==> src/rtl/pattern_gen_480p.sv <==
// pattern_gen_480p
//   Test-pattern generator for the 480p HDMI path. It takes the pixel
//   coordinate and timing from the display timing generator and produces
//   registered RGB. The syncs and DE are delayed so they stay aligned with
//   the colour. Mode and square position change only at the frame tick, so a
//   mode switch never tears a frame.
//
// Ports
//   i_clk_pxl        pixel clock
//   i_reset          asynchronous, active-high reset
//   i_mode           pattern request: 0 solid, 1 static square, 2 bars, 3 bouncing
//   i_sx, i_sy       current pixel coordinate
//   i_de/i_hsync/i_vsync  timing signals paired with i_sx/i_sy
//   o_r/o_g/o_b      pixel colour, 2 cycles after the coordinate
//   o_de/o_hsync/o_vsync  timing delayed by 2 cycles
//   o_frame_tick     frame-boundary pulse, aligned with the outputs
module pattern_gen_480p #(
  parameter int COORD_BITS  = 10,
  parameter int COLOUR_BITS = 4,
  parameter int H_RES       = 640,
  parameter int V_RES       = 480,
  parameter int SQ_SIZE     = 200,
  parameter int SPEED       = 2,
  parameter int BG_R        = 1,
  parameter int BG_G        = 3,
  parameter int BG_B        = 7
) (
  input  logic                   i_clk_pxl,
  input  logic                   i_reset,
  input  logic [1:0]             i_mode,
  input  logic [COORD_BITS-1:0]  i_sx,
  input  logic [COORD_BITS-1:0]  i_sy,
  input  logic                   i_de,
  input  logic                   i_hsync,
  input  logic                   i_vsync,
  output logic [COLOUR_BITS-1:0] o_r,
  output logic [COLOUR_BITS-1:0] o_g,
  output logic [COLOUR_BITS-1:0] o_b,
  output logic                   o_de,
  output logic                   o_hsync,
  output logic                   o_vsync,
  output logic                   o_frame_tick
);

  // One extra bit so position sums and region limits cannot wrap.
  typedef logic [COORD_BITS:0] wide_t;

  localparam int X_MAX = H_RES - SQ_SIZE;
  localparam int Y_MAX = V_RES - SQ_SIZE;
  localparam int BAR_W = H_RES / 8;

  localparam logic [1:0] MODE_SOLID  = 2'd0;
  localparam logic [1:0] MODE_SQUARE = 2'd1;
  localparam logic [1:0] MODE_BARS   = 2'd2;
  localparam logic [1:0] MODE_BOUNCE = 2'd3;

  localparam logic [COLOUR_BITS-1:0] ONES = '1;

  logic       frame_tick;
  logic [1:0] mode_reg;
  logic [1:0] mode_next;
  logic [1:0] in_range;   // bit 0: x inside square span, bit 1: y inside
  logic [7:1] bar_ge;     // thermometer code of sx against bar boundaries
  logic [2:0] bar_idx;

  // First pixel of the first vertical-blank line.
  assign frame_tick = (i_sx == '0) && (i_sy == COORD_BITS'(V_RES));
  assign mode_next  = frame_tick ? i_mode : mode_reg;

  always_ff @(posedge i_clk_pxl or posedge i_reset) begin
    if (i_reset) mode_reg <= MODE_SQUARE;
    else         mode_reg <= mode_next;
  end

  // Per-axis position/direction state and square span test. Axis 0 is X,
  // axis 1 is Y; both axes share the same bounce rule with their own limit.
  genvar gi;
  generate
    for (gi = 0; gi < 2; gi++) begin : g_axis
      localparam int MAX = (gi == 0) ? X_MAX : Y_MAX;
      localparam logic [COORD_BITS-1:0] START = COORD_BITS'(MAX / 2);
      localparam wide_t MAX_W   = wide_t'(MAX);
      localparam wide_t SPEED_W = wide_t'(SPEED);
      localparam wide_t SIZE_W  = wide_t'(SQ_SIZE);

      logic [COORD_BITS-1:0] coord;
      logic [COORD_BITS-1:0] origin;
      logic [COORD_BITS-1:0] pos_reg;
      logic [COORD_BITS-1:0] pos_next;
      logic                  dir_up_reg;
      logic                  dir_up_next;
      wide_t                 fwd_sum;

      assign coord   = (gi == 0) ? i_sx : i_sy;
      assign fwd_sum = {1'b0, pos_reg} + SPEED_W;

      always_comb begin
        pos_next    = pos_reg;
        dir_up_next = dir_up_reg;
        if (frame_tick) begin
          if (mode_reg == MODE_BOUNCE) begin
            if (dir_up_reg) begin
              if (fwd_sum >= MAX_W) begin
                pos_next    = MAX_W[COORD_BITS-1:0];
                dir_up_next = 1'b0;
              end else begin
                pos_next = fwd_sum[COORD_BITS-1:0];
              end
            end else begin
              if ({1'b0, pos_reg} <= SPEED_W) begin
                pos_next    = '0;
                dir_up_next = 1'b1;
              end else begin
                pos_next = pos_reg - SPEED_W[COORD_BITS-1:0];
              end
            end
          end else if (i_mode == MODE_BOUNCE) begin
            // Entering bounce mode restarts from the centre, moving (+,+).
            pos_next    = START;
            dir_up_next = 1'b1;
          end
        end
      end

      always_ff @(posedge i_clk_pxl or posedge i_reset) begin
        if (i_reset) begin
          pos_reg    <= START;
          dir_up_reg <= 1'b1;
        end else begin
          pos_reg    <= pos_next;
          dir_up_reg <= dir_up_next;
        end
      end

      // Static square sits at the centre; bouncing square follows pos_reg.
      assign origin       = (mode_reg == MODE_BOUNCE) ? pos_reg : START;
      assign in_range[gi] = ({1'b0, coord} >= {1'b0, origin}) &&
                            ({1'b0, coord} <  ({1'b0, origin} + SIZE_W));
    end

    for (gi = 1; gi < 8; gi++) begin : g_bar
      assign bar_ge[gi] = ({1'b0, i_sx} >= wide_t'(gi * BAR_W));
    end
  endgenerate

  // The comparator outputs are monotonic, so their population count is the
  // bar index.
  always_comb begin
    bar_idx = '0;
    for (int i = 1; i < 8; i++) bar_idx = bar_idx + 3'(bar_ge[i]);
  end

  // Stage 1: region flag, bar index, mode and delayed timing.
  logic       s1_sq_reg;
  logic [2:0] s1_bar_reg;
  logic [1:0] s1_mode_reg;
  logic       s1_de_reg;
  logic       s1_hs_reg;
  logic       s1_vs_reg;
  logic       s1_tick_reg;

  always_ff @(posedge i_clk_pxl or posedge i_reset) begin
    if (i_reset) begin
      s1_sq_reg   <= 1'b0;
      s1_bar_reg  <= '0;
      s1_mode_reg <= '0;
      s1_de_reg   <= 1'b0;
      s1_hs_reg   <= 1'b0;
      s1_vs_reg   <= 1'b0;
      s1_tick_reg <= 1'b0;
    end else begin
      s1_sq_reg   <= &in_range;
      s1_bar_reg  <= bar_idx;
      s1_mode_reg <= mode_reg;
      s1_de_reg   <= i_de;
      s1_hs_reg   <= i_hsync;
      s1_vs_reg   <= i_vsync;
      s1_tick_reg <= frame_tick;
    end
  end

  // Stage 2 colour select.
  logic [COLOUR_BITS-1:0] r_next;
  logic [COLOUR_BITS-1:0] g_next;
  logic [COLOUR_BITS-1:0] b_next;

  always_comb begin
    r_next = COLOUR_BITS'(BG_R);
    g_next = COLOUR_BITS'(BG_G);
    b_next = COLOUR_BITS'(BG_B);
    case (s1_mode_reg)
      MODE_SQUARE, MODE_BOUNCE: begin
        if (s1_sq_reg) begin
          r_next = ONES;
          g_next = ONES;
          b_next = ONES;
        end
      end
      MODE_BARS: begin
        // Bar order W,Y,C,G,M,R,B,K: red is off when idx[1] is set,
        // green when idx[2] is set, blue when idx[0] is set.
        r_next = s1_bar_reg[1] ? '0 : ONES;
        g_next = s1_bar_reg[2] ? '0 : ONES;
        b_next = s1_bar_reg[0] ? '0 : ONES;
      end
      default: ;
    endcase
    if (!s1_de_reg) begin
      r_next = '0;
      g_next = '0;
      b_next = '0;
    end
  end

  always_ff @(posedge i_clk_pxl or posedge i_reset) begin
    if (i_reset) begin
      o_r          <= '0;
      o_g          <= '0;
      o_b          <= '0;
      o_de         <= 1'b0;
      o_hsync      <= 1'b0;
      o_vsync      <= 1'b0;
      o_frame_tick <= 1'b0;
    end else begin
      o_r          <= r_next;
      o_g          <= g_next;
      o_b          <= b_next;
      o_de         <= s1_de_reg;
      o_hsync      <= s1_hs_reg;
      o_vsync      <= s1_vs_reg;
      o_frame_tick <= s1_tick_reg;
    end
  end

endmodule

==> config.mk <==
export PLATFORM = ihp-sg13g2
export DESIGN_NAME = pattern_gen_480p
export DESIGN_NICKNAME = d
export VERILOG_FILES = /design/src/rtl/pattern_gen_480p.sv
export SDC_FILE = /design/constraint.sdc
export NUM_CORES = 1
export LEC_CHECK = 0
export ABC_CLOCK_PERIOD_IN_PS = 2000
export BUFFER_PORTS_ARGS = -buffer_cell sg13g2_buf_2
export CORE_MARGIN = 22
export CORE_UTILIZATION = 45
export CTS_CLUSTER_DIAMETER = 100
export DETAILED_ROUTE_END_ITERATION = 12
export GPL_TIMING_DRIVEN = 0
export PLACE_DENSITY = 0.73
export SLEW_MARGIN = 5
export SYNTH_ARGS = -nofsm -noshare
export SYNTH_HDL_FRONTEND = slang
export SYNTH_SLANG_ARGS = --single-unit
==> constraint.sdc <==
create_clock -name i_clk_pxl -period 2 [get_ports i_clk_pxl]
set_clock_uncertainty 0.2 [all_clocks]
set_input_delay 0.4 -clock i_clk_pxl [delete_from_list [all_inputs] [get_ports i_clk_pxl]]
set_output_delay 0.4 -clock i_clk_pxl [all_outputs]
set_load 0.005 [all_outputs]
After elaboration in Yosys (flattened, before gate mapping). Index checks and enable logic that the tools add are counted.

Bits of input ports: 27. Logic and storage cells: 93. Flip-flop bits (word level): 50. Output and inout port bits: 16.

$add $sub $neg: 12. Reductions and logical operators: 8. Magnitude comparators: 15. Muxes and demuxes: 33. Equal/unequal tests: 6.

Operator list (count): 10-bit two-way mux (12); 4-bit two-way mux (9); 10-bit by 9-bit >= comparator with 1-bit output (second input constant) (3); 4-bit one-hot mux with 2 select lines (3); 10-bit by 2-bit adder with 11-bit output (second input constant) (2); 10-bit by 8-bit adder with 11-bit output (second input constant) (2); 11-bit by 9-bit >= comparator with 1-bit output (second input constant) (2); 10-bit by 11-bit < comparator with 1-bit output (2); 10-bit >= comparator (2); 10-bit by 8-bit >= comparator with 1-bit output (second input constant) (2); 10-bit by 2-bit <= comparator with 1-bit output (second input constant) (2); 10-bit by 2-bit subtractor with 10-bit output (second input constant) (2); 3-bit by 1-bit adder with 3-bit output (4); 10-bit by 9-bit equality test with 1-bit output (second input constant) (1); 10-bit >= comparator (second input constant) (1); 10-bit by 7-bit >= comparator with 1-bit output (second input constant) (1); 10-bit logical NOT (1); 1-bit two-way mux (9); 2-bit equality test (second input constant) (4); 2-bit AND reduction (2); 2-bit by 1-bit adder with 3-bit output (1); 1-bit logical AND (3); 1-bit by 1-bit adder with 2-bit output (1); 2-bit by 1-bit equality test with 1-bit output (second input constant) (1); other kinds (2) (2).

Logic depth before layout (Yosys ltp). Gate-level depths: netlist of run 1.

Depth after elaboration: 7. Mapped depth: 10. Mapped depth without buffers: 7.

Least setup slack after synthesis of run 1. No wires, ideal clock.

Kind: input-to-reg. Start point: input port i_sx[9]. End point: register g_axis[0].pos_reg[4]. Slack: 0.253 ns. Library setup time: 0.123 ns. Data arrival time: 1.424 ns. Stages on the path: 10. Path buffers: 4. Data required time: 1.677 ns. Path through: buf_16 > or4_1 > nor4_2 > nand3_1 > buf_4 > or2_2 > buf_4 > buf_8 > o21ai_1 > o21ai_1.

Cells in the longest elaborated chain, start to end: 3.

RTL lines: start: declaration (line 31) `input logic [COORD_BITS-1:0] i_sx,`; 10-bit logical NOT (line 67) `assign frame_tick = (i_sx == '0) && (i_sy == COORD_BITS'(V_RES));`; 1-bit logical AND (line 67); 2-bit AND reduction (no line); end signal: assignment (line 130) `pos_reg <= pos_next;`; end: declaration (line 88) `logic [COORD_BITS-1:0] pos_reg;`.

Every way passes these cells. A chain may end at the register's enable or synchronous reset.

Worst setup path after layout of run 1.
Start point: input port i_sx[9]. End point: register g_axis[1].pos_reg[8].

Cells in the longest elaborated chain, start to end: 3.

RTL lines (line): 10-bit logical NOT (67); 1-bit logical AND (67); 2-bit AND reduction (no line); end signal: assignment (130); end: declaration (88).

Every way passes these cells.

==> results of run 1 <==
[area by class of cell]
cell class	instances	area, um2	area share [%]
inverters	38	207	2.80
plain buffers	57	686	9.28
repair buffers	67	581	7.86
clock inverters	6	32.7	0.442
clock buffers	9	131	1.77
flip-flops and latches	42	2060	27.8
multi-input cells	373	3690	50.0
[worst max-delay path: cells and delay by family]
kind | cells | cell delay [ns]
buffers and inverters | 6 | 0.61
AND/OR/NAND/NOR | 4 | 0.63
AO/OA/AOI/OAI | 2 | 0.20
[through the flow]
stage	TNS [ns]	utilization, %	cells	setup slack, ns	hold WS (ns)
after floorplan	0	-	510	0.253	-0.0164
after global routing	0	52.1	592	0.0135	0.0317
after detailed placement	-1.99	50.4	574	-0.259	-0.0158
after CTS	0	51.9	592	0.00717	0.0502
after global placement	0	48.7	540	0.0955	-0.0147
final	0	52.1	592	0.0745	0.0461
[power by group]
group | internal [mW] | switching (mW)
Clock | 0.174 | 0.187
Sequential | 1.11 | 0.00381
Combinational | 0.0647 | 0.0715
Total | 1.35 | 0.262
[layer usage]
| layer | wire [um] | global-route usage [%] | vias up |
|---|---|---|---|
| Metal5 | 5 | 0 | - |
| Metal2 | 7140 | 18.5 | 1823 |
| Metal4 | 816 | 0 | 2 |
| Metal1 | - | - | 1955 |
| Metal3 | 7070 | 12.3 | 178 |
[cells by family after synthesis]
group                     Yosys count  synth area share [%]
buffers and inverters              95                  13.4
xor gates and xnor gates            8                  1.75
AOI/OAI and AO/OA                 165                  24.9
muxes                               5                  1.40
and+or+nand+nor                   195                  27.4
DFF                                42                  31.1
[placed cells by master, fill, tap and decap left out, drive strengths merged]
cell type	synthesis	routed
buf	57	130
o21ai	75	75
a21oi	48	48
inv	38	44
dfrbpq	42	42
nand2	41	41
nor2	31	31
nand3	23	23
nand2b	17	17
a22oi	16	16
nor3	16	16
a21o	15	15
nor2b	13	13
and2	13	13
nor4	12	12
a221oi	11	11
xnor2	8	8
nand3b	7	7
or2	6	6
mux2	5	5
or3	4	4
or4	3	3
and3	3	3
nand4	3	3
and4	3	3
dlygate4sd3	0	3
[worst max-delay path by stage]
stage,slack [ns],depth (start not counted),to
floorplan,0.25,10,g_axis[0].pos_reg[4]
global placement,0.1,9,g_axis[0].pos_reg[5]
detailed placement,-0.26,12,g_axis[1].pos_reg[8]
CTS,0.007,11,g_axis[0].pos_reg[6]
global route,0.01,12,g_axis[1].pos_reg[8]
finish,0.07,12,g_axis[1].pos_reg[8]
[repair_timing]
action                                  CTS  global route
endpoints found under the hold margin     3             0
resized for setup                         2             8
endpoints found under the setup margin    2             7
hold buffers                              3             0
==> flow_summary_export.csv, run 1 <==
group,metric,value,unit
drt,wirelength,15000,um
final_layout,stdcell_area,7390,um2
synth,synth_commonest_cells,"o21ai_1 (75), a21oi_1 (46), dfrbpq_1 (42)",
synth,syn_area_per_cell,13.0,um2
timing,worst_slew_pin_slew,0.340,ns
synth,ys_warn_count,1,
cts,cts_made_buffers,9,
final_layout,fill_cells,852,
run,drv_cap,0,
power,powerDensity,219,nW/um2
drt,routed_via_density,6.69,
cts,htreeDepth,3,
timing,rsz0062_at_grt,"false",
synth,yosys.area.top_type,"dfrbpq_1",
drt,wl_per_cell,25.4,um
synth,synth_top_flop_cell,"dfrbpq_1",
setup_path,cpPeakStageDelay,0.23,ns
synth,ys_types,37,
final_layout,syn2layout_area_growth,11.5,%
cts,clk_pin_slew,0.04,ns
hold_path,hp-class,"flop to flop",
timing,finalMaxSlewViolations,0,
drt,detail-route-antenna-nets,0,
timing,hold_violations,0,
floorplanning,die_area,27300,um2
setup_path,cp-end-kind,"flop",
final_layout,drive_above_1_share,16.2,%
hold_path,worstHoldPathCells,0,
floorplanning,taps,0,
cts,cts_root_buffer,"buf_4",
setup_path,required,1.91,ns
timing,setup_viol,0,
grt,first_global_vias,3787,
setup_path,setup.worst_path.start,"i_sx[9]",
drt,dr_total_vias,3958,
synth,netlist_instances,510,
synth,synth-seq-area-share,31.1,%
setup_path,r2r_end,"s1_sq_reg",
setup_path,worstPathCellList,"buf_16 > buf_2 > or4_1 > nor4_2 > nand3_1 > buf_4 > or2_2 > buf_4 > buf_8 > buf_2 > o21ai_1 > o21ai_1",
floorplanning,ios,43,
cts,cts_setup_buffers,0,
setup_path,r2r_slack,0.11,ns
setup_path,reg2reg_depth,10,
grt,antenna_found_initial,0,
hold_path,min_from,"s1_de_reg",
placed_design,hpwl,12100,um
timing,drv_fanout,0,
placed_design,port_buffers,30,
setup_path,path_max_fanout,8,
grt,grt-ovfl-total,0,
drt,drt_pass1_iterations,4,
power,irDropWorstVdd,6680,uV
cts,clockBufferDepth,2,
floorplanning,chipWidth,165,um
setup_path,critPathArrivalTime,1.83,ns
cts,clkLatencyLatePin,0.22,ns
cts,clock-sinks,42,
synth,synth_area,6620,um2
power,p_leak,457,nW
floorplanning,initial_utilization,46.7,%
placed_design,gp_congestion,0.511,
synth,synthMostInstantiatedCell,"o21ai_1",
status,outcome,"completed",
drt,drt_iter0_markers,382,
setup_path,r2r_start,"mode_reg[1]",
timing,period_share,96.3,%
synth,synth_top_area_share,31.1,%
grt,grt.total_usage,7.53,%
cts,cts_tree,"done",
setup_path,startpoint_type,"input pin",
grt,grt_pass1_wl,23700,um
drt,drc,0,
final_layout,nets,615,
final_layout,largest_register_ffs,18,
final_layout,antennaDiodeCount,0,
synth,synth_nets,537,
hold_path,min_to,"o_de",
setup_path,cp_slowest_cell,"or4_1",
timing,relSlewSlack,86.5,%
placed_design,place_area,7140,um2
grt,grt_max_degree,9,
floorplanning,core.rowCount,31,
setup_path,worstSetupPathType,"input pin to flop",
timing,fin_crit,1.93,ns
timing,fmaxAchievable,519,MHz
floorplanning,floorplan.core_area,14200,um2
power,total_power,1.61,mW
synth,synthTopCellsByArea,"dfrbpq_1 (31%), o21ai_1 (10%), a21oi_1 (6.3%)",
synth,ys_ff_latch,42,
floorplanning,die_y,165,um
Note: power is estimated with default switching activity, not from simulation.
==> inputs of run 2 (changes only) <==
Settings changed: CORE_UTILIZATION 45 to 58, PLACE_DENSITY 0.73 to 0.88.
==> run 2 against run 1 <==
  * Largest cell class unchanged
  * Clock power barely moved
  * Sequential power barely moved
  * Critical path depth fell by 1
  * Critical path type unchanged
  * Die area fell by 17%
  * Sequential share of layout area rose by 0.055 points
  * Non-clock buffer count did not move
  * Final cell count did not move
  * Wire length fell by 1.1%
==> flow_summary_export.csv, run 2 (same netlist as run 1, synthesis figures left out) <==
group,metric,value,unit
status,outcome,"completed",
cts,clk_pin_slew,0.04,ns
setup_path,startpoint_type,"input pin",
power,powerDensity,219,nW/um2
drt,wl_per_cell,25.1,um
grt,grt_pass1_wl,23700,um
setup_path,worstPathCellList,"buf_16 > buf_2 > or4_1 > nor4_2 > nand4_1 > buf_2 > buf_1 > a21o_1 > a21oi_1 > o21ai_1 > o21ai_1",
grt,first_global_vias,3834,
drt,drc,0,
timing,relSlewSlack,84.5,%
cts,clkLatencyLatePin,0.22,ns
final_layout,final_cells,592,
setup_path,r2r_end,"g_axis[0].pos_reg[6]",
placed_design,gp_congestion,0.527,
final_layout,stdcell_area,7370,um2
floorplanning,core.rowCount,28,
timing,setup_viol,0,
drt,wl_metal2,6690,um
timing,finalMaxSlewViolations,0,
floorplanning,floorplan.core_area,11300,um2
grt,grt.total_usage,9.11,%
cts,htreeDepth,3,
timing,hold_violations,0,
setup_path,crit_family,"simple AND/OR/NAND/NOR gates",
setup_path,critPathArrivalTime,1.85,ns
grt,grt-ovfl-total,0,
setup_path,cp_slowest_cell,"or4_1",
timing,fin_crit,1.96,ns
grt,grt_max_degree,9,
timing,fmaxAchievable,511,MHz
setup_path,setup.worst_path.start,"i_sx[9]",
setup_path,reg2reg_depth,11,
drt,detail-route-antenna-nets,0,
cts,cts_made_buffers,9,
setup_path,path_depth,11,
drt,routed_via_density,6.85,
drt,dr_total_vias,4053,
drt,wl_metal4,1440,um
setup_path,cp-end-kind,"flop",
floorplanning,taps,0,
setup_path,endpoint,"g_axis[0].pos_reg[6]",
timing,rsz0062_at_grt,"false",
final_layout,nets,615,
drt,wl_metal3,6730,um
cts,clock-sinks,42,
floorplanning,ios,43,
power,p_leak,284,nW
placed_design,dp.cells,574,
setup_path,r2r_slack,0.08,ns
grt,antenna_found_initial,0,
timing,period_share,97.8,%
hold_path,min_from,"s1_de_reg",
setup_path,cpPeakStageDelay,0.23,ns
setup_path,r2r_start,"mode_reg[1]",
power,irDropWorstVdd,4980,uV
placed_design,place_area,7140,um2
final_layout,largest_register_ffs,18,
cts,clockBufferDepth,2,
setup_path,worst-path-buf-inv,4,
floorplanning,die_area,22800,um2
final_layout,layout_commonest_cell,"o21ai_1",
setup_path,required,1.90,ns
final_layout,drive_above_1_share,15.7,%
setup_path,worstSetupPathType,"input pin to flop",
setup_path,path_max_fanout,8,
cts,cts_tree,"done",
final_layout,antennaDiodeCount,0,
placed_design,port_buffers,30,
timing,drv_fanout,0,
final_layout,syn2layout_area_growth,11.3,%
hold_path,hp-class,"flop to flop",
timing,worst_slew_pin_slew,0.389,ns
placed_design,hpwl,12000,um
drt,wirelength,14900,um
final_layout,layout_common_cells,"o21ai_1 (75), buf_1 (53), buf_2 (48)",
floorplanning,die_y,151,um
floorplanning,initial_utilization,58.7,%
drt,drt_pass1_iterations,4,
drt,drt_iter0_markers,404,
floorplanning,chipWidth,151,um
cts,cts_root_buffer,"buf_4",
run,drv_cap,0,
run 2: cell types whose count changed in the layout (fill, tap and decap cells not counted):
cell and delta:
buf_1 +2, buf_2 -2, nor4_1 +1, nor4_2 -1
run 2: cell type report:
type                       instances  area, um2
sequential                        42       2060
multi-input combinational        373       3680
inverter                          38        207
clock inverter                     6       32.7
clock buffer                       9        131
fill                             601       3900
timing repair buffer              67        577
buffer                            57        686
run 2: metal layers:
layer   track usage [%]  vias up  share of wire (%)
Metal3             14.2      284                 45
Metal4            0.605        2                9.7
Metal5                0        -              0.061
Metal1                -     1957                  -
Metal2             22.7     1810                 45
run 2: worst register-to-register path, stage delays in order, from the launching register on:
cell and delay [ns]:
dfrbpq_1 0.24, nor2b_1 0.12, buf_2 0.13, buf_2 0.11, buf_2 0.14, nand4_1 0.18, buf_2 0.15, buf_1 0.17
a21o_1 0.16, a21oi_1 0.08, o21ai_1 0.07, o21ai_1 0.04
run 2: repair_timing:
| item | CTS | global route |
|---|---|---|
| setup endpoints to repair | 3 | 11 |
| setup buffers | 0 | 0 |
| gates resized for setup | 2 | 5 |
| hold buffers | 3 | 0 |
| pin swaps | 1 | 2 |
| endpoints found under the hold margin | 3 | 0 |
run 2: worst min-delay path by stage:
stage                              end  cells after the start
after global placement    o_frame_tick                      0
final                             o_de                      0
after global routing         s1_vs_reg                      1
after floorplan           o_frame_tick                      0
after CTS                         o_de                      0
after detailed placement       o_hsync                      0
run 2: where the power goes:
part	internal (mW)	total (mW)	switching [mW]
Combinational	0.0647	0.137	0.0722
Clock	0.174	0.362	0.188
Sequential	1.11	1.12	0.00419
run 2: stage by stage:
| stage | utilization, % | hold WS, ns | setup TNS (ns) | worst slack [ns] | power (mW) |
|---|---|---|---|---|---|
| after global placement | 61.1 | -0.0147 | 0 | 0.120 | 1.25 |
| after floorplan | - | -0.0164 | 0 | 0.253 | 1.22 |
| final | 65.4 | 0.0486 | 0 | 0.0435 | 1.62 |
| after global routing | 65.4 | 0.0391 | 0 | 0.0000373 | 1.67 |
| after CTS | 65.3 | 0.0484 | 0 | 0.00731 | 1.62 |
| after detailed placement | 63.3 | -0.0158 | -2.51 | -0.275 | 1.26 |
